<file path="src/rtl/id_ex_pipe.sv">
// ID/EX pipeline register with valid/ready handshake, flush, load-use
// hazard detection with single-bubble stall, and a saturating stall counter.
//
// Ports:
//   clk, rst_n            clock, asynchronous active-low reset
//   flush                 kill the instruction entering EX
//   ID_valid / ID_ready   decode-side handshake
//   ID_ctl*, ID_*         control groups, operand data, register specifiers
//   EX_ready / EX_valid   execute-side handshake
//   EX_ctl*, EX_*         registered controls (zero while EX_valid=0), data
//   hazard                load-use hazard detected this cycle
//   stall_cnt             saturating count of hazard cycles

module id_ex_pipe #(
    parameter int DATA_W      = 32,
    parameter int REG_AW      = 5,
    parameter int CTLWB_W     = 2,
    parameter int CTLM_W      = 3,
    parameter int CTLEX_W     = 4,
    parameter int MEMRD_BIT   = 1,
    parameter int STALL_CNT_W = 16
) (
    input  logic                   clk,
    input  logic                   rst_n,
    input  logic                   flush,

    input  logic                   ID_valid,
    output logic                   ID_ready,
    input  logic [CTLWB_W-1:0]     ID_ctlwb,
    input  logic [CTLM_W-1:0]      ID_ctlm,
    input  logic [CTLEX_W-1:0]     ID_ctlex,
    input  logic [DATA_W-1:0]      ID_npc,
    input  logic [DATA_W-1:0]      ID_rd1,
    input  logic [DATA_W-1:0]      ID_rd2,
    input  logic [DATA_W-1:0]      ID_imm,
    input  logic [REG_AW-1:0]      ID_rs,
    input  logic [REG_AW-1:0]      ID_rt,
    input  logic [REG_AW-1:0]      ID_rd,

    input  logic                   EX_ready,
    output logic                   EX_valid,
    output logic [CTLWB_W-1:0]     EX_ctlwb,
    output logic [CTLM_W-1:0]      EX_ctlm,
    output logic [CTLEX_W-1:0]     EX_ctlex,
    output logic [DATA_W-1:0]      EX_npc,
    output logic [DATA_W-1:0]      EX_rd1,
    output logic [DATA_W-1:0]      EX_rd2,
    output logic [DATA_W-1:0]      EX_imm,
    output logic [REG_AW-1:0]      EX_rs,
    output logic [REG_AW-1:0]      EX_rt,
    output logic [REG_AW-1:0]      EX_rd,

    output logic                   hazard,
    output logic [STALL_CNT_W-1:0] stall_cnt
);

    // ---------------------------------------------------------------
    // Stage state
    // ---------------------------------------------------------------
    logic                   valid_q;
    logic [CTLWB_W-1:0]     ctlwb_q;
    logic [CTLM_W-1:0]      ctlm_q;
    logic [CTLEX_W-1:0]     ctlex_q;
    logic [DATA_W-1:0]      npc_q;
    logic [DATA_W-1:0]      rd1_q;
    logic [DATA_W-1:0]      rd2_q;
    logic [DATA_W-1:0]      imm_q;
    logic [REG_AW-1:0]      rs_q;
    logic [REG_AW-1:0]      rt_q;
    logic [REG_AW-1:0]      rd_q;
    logic [STALL_CNT_W-1:0] stall_q;

    // ---------------------------------------------------------------
    // Hazard detection
    // ---------------------------------------------------------------
    logic ex_is_load;
    logic rt_nonzero;
    logic rt_match;
    logic capture;
    logic advance;
    logic stall_sat;

    // A load in EX writes rt; a dependent reader in ID must wait one
    // cycle. $zero is never a real dependency.
    assign ex_is_load = valid_q & ctlm_q[MEMRD_BIT];
    assign rt_nonzero = |rt_q;
    assign rt_match   = (rt_q == ID_rs) | (rt_q == ID_rt);
    assign hazard     = ID_valid & ex_is_load & rt_nonzero & rt_match;

    // ID_valid reaches ID_ready only through hazard.
    assign ID_ready   = EX_ready & ~hazard & ~flush;

    // advance: the stage moves this edge (either capture or bubble)
    assign advance    = EX_ready & ~flush;
    assign capture    = advance & ID_valid & ~hazard;

    assign stall_sat  = &stall_q;

    // ---------------------------------------------------------------
    // Valid and control group
    // ---------------------------------------------------------------
    always_ff @(posedge clk or negedge rst_n) begin
        if (!rst_n) begin
            valid_q <= 1'b0;
            ctlwb_q <= '0;
            ctlm_q  <= '0;
            ctlex_q <= '0;
        end else if (flush) begin
            valid_q <= 1'b0;
            ctlwb_q <= '0;
            ctlm_q  <= '0;
            ctlex_q <= '0;
        end else if (EX_ready) begin
            if (capture) begin
                valid_q <= 1'b1;
                ctlwb_q <= ID_ctlwb;
                ctlm_q  <= ID_ctlm;
                ctlex_q <= ID_ctlex;
            end else begin
                // bubble: no valid input or a load-use hazard
                valid_q <= 1'b0;
                ctlwb_q <= '0;
                ctlm_q  <= '0;
                ctlex_q <= '0;
            end
        end
    end

    // ---------------------------------------------------------------
    // Data and specifiers: only written on an actual transfer
    // ---------------------------------------------------------------
    always_ff @(posedge clk or negedge rst_n) begin
        if (!rst_n) begin
            npc_q <= '0;
            rd1_q <= '0;
            rd2_q <= '0;
            imm_q <= '0;
            rs_q  <= '0;
            rt_q  <= '0;
            rd_q  <= '0;
        end else if (capture) begin
            npc_q <= ID_npc;
            rd1_q <= ID_rd1;
            rd2_q <= ID_rd2;
            imm_q <= ID_imm;
            rs_q  <= ID_rs;
            rt_q  <= ID_rt;
            rd_q  <= ID_rd;
        end
    end

    // ---------------------------------------------------------------
    // Saturating stall counter (survives flush)
    // ---------------------------------------------------------------
    always_ff @(posedge clk or negedge rst_n) begin
        if (!rst_n) begin
            stall_q <= '0;
        end else if (hazard && !stall_sat) begin
            stall_q <= stall_q + STALL_CNT_W'(1);
        end
    end

    // ---------------------------------------------------------------
    // Outputs; controls gated so an empty stage can never write
    // ---------------------------------------------------------------
    assign EX_valid  = valid_q;
    assign EX_ctlwb  = ctlwb_q & {CTLWB_W{valid_q}};
    assign EX_ctlm   = ctlm_q  & {CTLM_W{valid_q}};
    assign EX_ctlex  = ctlex_q & {CTLEX_W{valid_q}};
    assign EX_npc    = npc_q;
    assign EX_rd1    = rd1_q;
    assign EX_rd2    = rd2_q;
    assign EX_imm    = imm_q;
    assign EX_rs     = rs_q;
    assign EX_rt     = rt_q;
    assign EX_rd     = rd_q;
    assign stall_cnt = stall_q;

endmodule

</file>
<file path="config.mk">
export PLATFORM = asap7
export DESIGN_NAME = id_ex_pipe
export DESIGN_NICKNAME = d
export VERILOG_FILES = /design/src/rtl/id_ex_pipe.sv
export SDC_FILE = /design/constraint.sdc
export NUM_CORES = 1
export LEC_CHECK = 0
export BUFFER_PORTS_ARGS = -buffer_cell BUFx2_ASAP7_75t_R
export CELL_PAD_IN_SITES_DETAIL_PLACEMENT = 0
export CELL_PAD_IN_SITES_GLOBAL_PLACEMENT = 2
export CORE_MARGIN = 0.5
export CORE_UTILIZATION = 34
export CORNER = BC
export DETAILED_ROUTE_END_ITERATION = 8
export PLACE_DENSITY = 0.9
export RECOVER_POWER = 25
export SYNTH_ARGS = -nofsm -noshare
export SYNTH_HDL_FRONTEND = slang
export SYNTH_SLANG_ARGS = --single-unit
</file>
<file path="constraint.sdc">
# times in ps, capacitances in fF
create_clock -name clk -period 360 [get_ports clk]
set_input_delay 36 -clock clk [delete_from_list [all_inputs] [get_ports clk]]
set_output_delay 36 -clock clk [all_outputs]
set_load 1 [all_outputs]
</file>
==> metrics.md, run 1 <==
| Metric | Value |
|---|---|
| H-tree levels | 4 |
| Fin. Hold Viols | 0 |
| Final core area utilization | 49.8% |
| DRT iter0 DRCs | 233 |
| Crit path max fanout | 16 |
| Worst Max-Slew Pin Slew | 163 ps |
| Critical path type | reg -> out |
| Period Utilization, post-route | 81.1% |
| Syn_area_per_cell | between 0.1 and 0.15 um^2 |
| Port Buffers | roughly 330 |
| Ys flop type | DFFASRHQNx1 |
| Yosys warnings | 1 |
| Number of nets with antenna violations after routing | 0 |
| CTS tree | done |
| CP Capture Type | primary output |
| DRT Pass-1 Iters | 4 |
| Die footprint | 365 um^2 |
| Root buffer cell | BUFx4 |
| Die Wd | about 19 um |
| Vias in the first global route | 9040 |
| Final Setup Violations | 0 |
| Synth Cell Area | 111 um^2 |
| Routed WL per cell | between 1.5 and 2 um |
| Largest net degree at the start of global routing | 75 |
| Fin Setup TNS | 0 ps |
| First-pass GRT wire length | 4510 um |
| Fin area | 160 um^2 |
| Critical path cell sequence | XNOR2x2 -> OR5x1 -> AO21x2 -> AND2x2 -> BUFx2 |
| P&R area growth vs syn | 43.8% |
| Cell taking the most area after synthesis | DFFASRHQNx1 |
| Clock Latency Late Sink | 63 ps |
| Pins Over Slew Limit | 0 |
| Overall power | 1.79 mW |
| Max-Slew Margin vs Limit | 49.0% |
| Worst min path class | in -> reg |
| Synth top area share | 57.6% |
| Die Height | 19.1 um |
| Worst setup skew after layout | 4.95 ps |
| Sequential share of the synthesized area | 57.6% |
| CTS sink cnt | 169 |
| Clock slew at reported path FFs | 14 ps |
| Final #Nets | 1565 |
| Synth area leaders | DFFASRHQNx1, AND3x1, AO21x1 |
| PD cells | 11200 nW/um^2 |
| CP startpoint | EX_rt[4]$_DFFE_PN0P_ |
| Post-CTS setup buffer count | 0 |
| Share of cells above drive strength 1 | 40.3% |
| # IOs | 328 |
| RSZ-0062 raised after global routing | false |
| Critical Path Slowest Stage Cell | DFFASRHQNx1 |
| Starting Density | 34.6% |
| Synth async-reset ratio | between 90% and 100% |
| Cells after Synth | 767 |
| Gpl congestion | around 0.57 |
| CTS Buffer Depth | 2 |
| DRC errors left | 0 |
| CTS Buf Count | 17 |
| Max_cap viols | 0 |
| Reg2reg start | EX_rt[4]$_DFFE_PN0P_ |
| Max stage delay on crit path | 52 ps |
| Final min period | 292 ps |
| Distinct cells, synth | 23 |
| Worst Path Required | approximately 320 ps |
| Status | finished, final reports clean |
| Hold Slack | 4.06 ps |
| Area after DPL | 143 um^2 |
| Via count | 9617 |
| Post-cts resize count | 0 |
| Final wirelength | 2910 um |
| Half-perimeter wire length after placement | roughly 2000 um |
| Post-synthesis register bit count | 169 |
| Overflow after GRT | 0 |
| Global Route Usage Sum | 9.62% |
| Via density per instance | 6.20 |
| LEAKAGE | between 70 and 80 nW |
| # diodes | 0 |
| # rows | 66 |
| Type of origin of the critical path | register |
| Arrival time of the worst setup path | 256 ps |
| Core area | 321 um^2 |
| Hold path startpoint | ID_imm[0] |
| VDD IR max | 3.66 mV |
| Fmax | 3430 MHz |
## per-layer routing
layer | global-route usage, % | routed length [um] | vias to the layer above
M5 | 2.50 | 107 | 0
M7 | 0 | 0 | -
M3 | 18.3 | 1340 | 742
M4 | 4.37 | 377 | 169
M2 | 22.3 | 1090 | 5141
M1 | - | - | 3565
M6 | 0 | 0 | 0
## what timing repair did
action / 4_1_cts / 5_1_grt
endpoints found under the setup margin: 0 / 0
endpoints found under the hold margin: 198 / 3
hold buffers: 165 / 3
## logic make-up after synthesis
kind of cell,after synthesis,synth area share [%]
XOR/XNOR,23,3.31
buffers and inverters,225,11.0
AND/OR/NAND/NOR,192,15.5
AO/OA/AOI/OAI,157,12.7
other,1,0.0393
flip-flops,169,57.6
## synthesized netlist by cell type (4+ instances only)
cell type and n:
BUFx2 29, OR5x1 4, OR4x1 10, OR2x2 4, AO21x1 144, BUFx6f 8, DFFASRHQNx1 169, BUFx3 16
NOR2x1 12, INVx1 172, AND2x2 4, AND3x1 144, OR3x1 10, XNOR2x2 23, AO32x1 10
## report_power, final
part           total [mW]  internal [mW]  switching [mW]
logic               0.471          0.251           0.220
clock network       0.603          0.322           0.281
registers           0.716          0.679          0.0375
## stage by stage
| step | instances | setup WS (ps) |
|---|---|---|
| 6_report | 1552 | 68.2 |
| 3_5_place_dp | 1353 | 88.4 |
| 5_1_grt | 1552 | 56.6 |
| 4_1_cts | 1549 | 64.0 |
| 3_3_place_gp | 1353 | 90.9 |
| 2_1_floorplan | 935 | 133 |
## area by class of cell
cell class	count	area, um^2
timing repair buffer	507	37.3
sequential	169	64.1
inverter	172	7.52
clock buffer	22	4.04
fill	1685	161
tap	132	3.85
clock inverter	9	0.802
tie	169	7.39
multi-input combinational	372	35.1
## state kept, by name, summed over array words and instances, names as in the netlist, 4 cells and up
name / cells
EX_imm: 32
EX_npc: 32
EX_rd1: 32
EX_rd2: 32
stall_cnt: 16
EX_rd: 5
EX_rs: 5
EX_rt: 5
ctlex_q: 4
## worst max-delay path, delay by kind of cell, from the launching register on
kind | cells | cell delay, ps
AND/OR/NAND/NOR | 2 | 60
flip-flops | 1 | 52
AO/OA/AOI/OAI | 1 | 37
XOR/XNOR | 1 | 29
buffers and inverters | 1 | 13
## layout by cell type (no fill, tap or decap)
master	Yosys	layout
OR3x1	10	10
INVx1	172	172
AND5x1	1	1
BUFx4	0	1
NOR2x1	12	12
AND3x4	0	1
AO32x1	10	10
OR4x1	10	10
NAND2x1	1	1
NAND2x2	1	1
XNOR2x2	23	23
AO21x2	1	1
OAI21x1	1	1
OR2x2	4	4
INVx5	0	3
INVx4	0	4
BUFx8	0	3
DFFASRHQNx1	169	169
AND2x2	4	4
AO21x1	144	144
INVx3	0	2
BUFx2	29	500
AOI21x1	1	1
AND3x1	144	143
OR5x1	4	4
TIEHIx1	1	169
BUFx6f	8	4
NOR3x1	1	1
BUFx10	0	16
BUFx3	16	5
## path summary, 6_finish.rpt
check                                                  to  slack [ps]  cells past startpoint
worst max-delay path                             ID_ready          68                      5
worst min-delay path                EX_imm[0]$_DFFE_PN0P_           4                      4
worst max register to register      EX_rd1[5]$_DFFE_PN0P_          82                      6
worst min register to register  stall_cnt[15]$_DFFE_PN0P_          40                      1
max in group asynchronous           EX_rd1[4]$_DFFE_PN0P_         205                      4
min in group asynchronous          EX_npc[18]$_DFFE_PN0P_          20                      3
Note: power is estimated with default switching activity, not from simulation.
==> run 2: changes to the inputs <==
CORE_UTILIZATION = 32   (was 34)
PLACE_DENSITY = 0.86   (was 0.9)
clock period = 290 ps   (was 360 ps; I/O delays follow)
==> metrics.md, run 2 (synthesis gave the netlist of run 1 again) <==
| Metric | Value |
|---|---|
| LEAKAGE | 84.7 nW |
| VDD IR max | between 4 and 5 mV |
| CP Capture Type | primary output |
| Clock Latency Late Sink | 63 ps |
| Final Setup Violations | 0 |
| DRT Pass-1 Iters | 3 |
| P&R area growth vs syn | 55.4% |
| Final min period | 281 ps |
| Via count | 10300 |
| Area after DPL | 144 um^2 |
| Gpl congestion | 0.567 |
| Max-Slew Margin vs Limit | 35.6% |
| Critical path cell sequence | XNOR2x2 -> OR5x1 -> AO21x2 -> BUFx24 -> AND2x4 -> BUFx6f |
| # diodes | 0 |
| CTS Buffer Depth | 2 |
| Overall power | 2.24 mW |
| Max stage delay on crit path | 51 ps |
| Routed WL per cell | 1.78 um |
| PD cells | 12900 nW/um^2 |
| Starting Density | approximately a third |
| CTS tree | done |
| First-pass GRT wire length | 4750 um |
| Die Height | 19.7 um |
| Root buffer cell | BUFx4 |
| Worst setup skew after layout | 4.40 ps |
| Final core area utilization | 50.7% |
| DRC errors left | 0 |
| Pins Over Slew Limit | 0 |
| Clock slew at reported path FFs | ~15 ps |
| RSZ-0062 raised after global routing | true |
| Overflow after GRT | 0 |
| Vias in the first global route | 9599 |
| Final wirelength | 3060 um |
| Number of nets with antenna violations after routing | 0 |
| Type of origin of the critical path | register |
| Period Utilization, post-route | a little over nine tenths |
| Most utilized layer in the global route result | M2 |
| CTS Buf Count | 17 |
| Die footprint | 386 um^2 |
| Most common cell after layout, fill and taps aside | BUFx2 |
| Grt M4 use | 4.20% |
| Half-perimeter wire length after placement | 1980 um |
| Largest net degree at the start of global routing | 79 |
| H-tree levels | 4 |
| Critical path type | reg -> out |
| # IOs | approximately 330 |
| Critical Path Slowest Stage Cell | DFFASRHQNx1 |
| Core area | 341 um^2 |
| Die Wd | 19.7 um |
| Global Route Usage Sum | 9.54% |
| CTS sink cnt | 169 |
| Status | finished, final reports clean |
| Arrival time of the worst setup path | 252 ps |
| Via density per instance | around 6 |
| Fmax | ~3600 MHz |
| Worst Path Required | 261 ps |
| Final #Nets | about 1700 |
| Worst min path class | in -> reg |
| Max_cap viols | 0 |
| GR M2 Demand/Resource | 21.9% |
| DRT iter0 DRCs | 219 |
| Fin area | 173 um^2 |
| M3 Track Usage GR | around 18% |
| Worst Max-Slew Pin Slew | 206 ps |
| Share of cells above drive strength 1 | 46.3% |
| Most frequent cells in the layout | BUFx2, INVx1, DFFASRHQNx1, TIEHIx1, AO21x1 |
| Crit path max fanout | 39 |
| Port Buffers | 327 |
| Fin. Hold Viols | 0 |
| # rows | 68 |
run 2: cell type report:
| type | count | area (um^2) |
|---|---|---|
| inverters | 172 | 7.52 |
| repair buffers | 668 | 50.3 |
| well taps | 136 | 3.97 |
| fillers | 1863 | 168 |
| multi-input cells | 373 | 35.3 |
| clock inverters | 7 | 0.554 |
| tie cells | 169 | 7.39 |
| clock buffers | 23 | 3.97 |
| flip-flops and latches | 169 | 64.1 |
run 2: where the power goes:
part           switching, mW  total [mW]  internal, mW  leakage, nW
clock                  0.332       0.715         0.383         4.04
combinational          0.286       0.635         0.349         61.6
sequential            0.0452       0.888         0.842         19.0
run 2: routing by layer:
| layer | vias to the layer above | routed length, um |
|---|---|---|
| M3 | 760 | 1410 |
| M6 | 0 | 0 |
| M2 | 5460 | 1160 |
| M4 | 177 | 358 |
| M5 | 0 | 133 |
| M1 | 3889 | - |
| M7 | - | 0 |
run 2: final timing paths:
| kind | startpoint | cells past startpoint | slack (ps) | to |
|---|---|---|---|---|
| max in group asynchronous | rst_n | 4 | 193 | EX_valid$_DFFE_PN0P_ |
| min in group asynchronous | rst_n | 4 | 16 | EX_imm[1]$_DFFE_PN0P_ |
| min reg2reg | stall_cnt[15]$_DFFE_PN0P_ | 1 | 40 | stall_cnt[15]$_DFFE_PN0P_ |
| max reg2reg | EX_rt[1]$_DFFE_PN0P_ | 8 | 19 | EX_imm[19]$_DFFE_PN0P_ |
| min | ID_imm[0] | 5 | 8 | EX_imm[0]$_DFFE_PN0P_ |
| max | EX_rt[1]$_DFFE_PN0P_ | 6 | 9 | ID_ready |
run 2: repair_timing:
action                                  in CTS  in global routing
resized for setup                            0                  3
hold endpoints to repair                   178                 19
hold buffers                               281                 38
pin swaps                                    1                 10
cloned                                       2                  1
endpoints found under the setup margin       2                129
setup buffers                                4                  0
run 2: worst max-delay path: cells and delay by family (launching register included):
kind,cells,cell delay [ps]
buf+inv,2,32
xor+xnor,1,28
compound gates,1,23
flops,1,51
simple gates,2,51
run 2: metrics by stage:
step | worst slack, ps | setup TNS [ps] | hold WS [ps] | cells
floorplan | 69.6 | 0 | 12.1 | 935
global placement | 41.7 | 0 | 37.9 | 1361
detailed placement | 42.3 | 0 | 38.3 | 1361
CTS | 2.40 | 0 | -14.2 | 1678
global route | -1.76 | -1.76 | 4.97 | 1717
finish | 9.47 | 0 | 8.10 | 1717
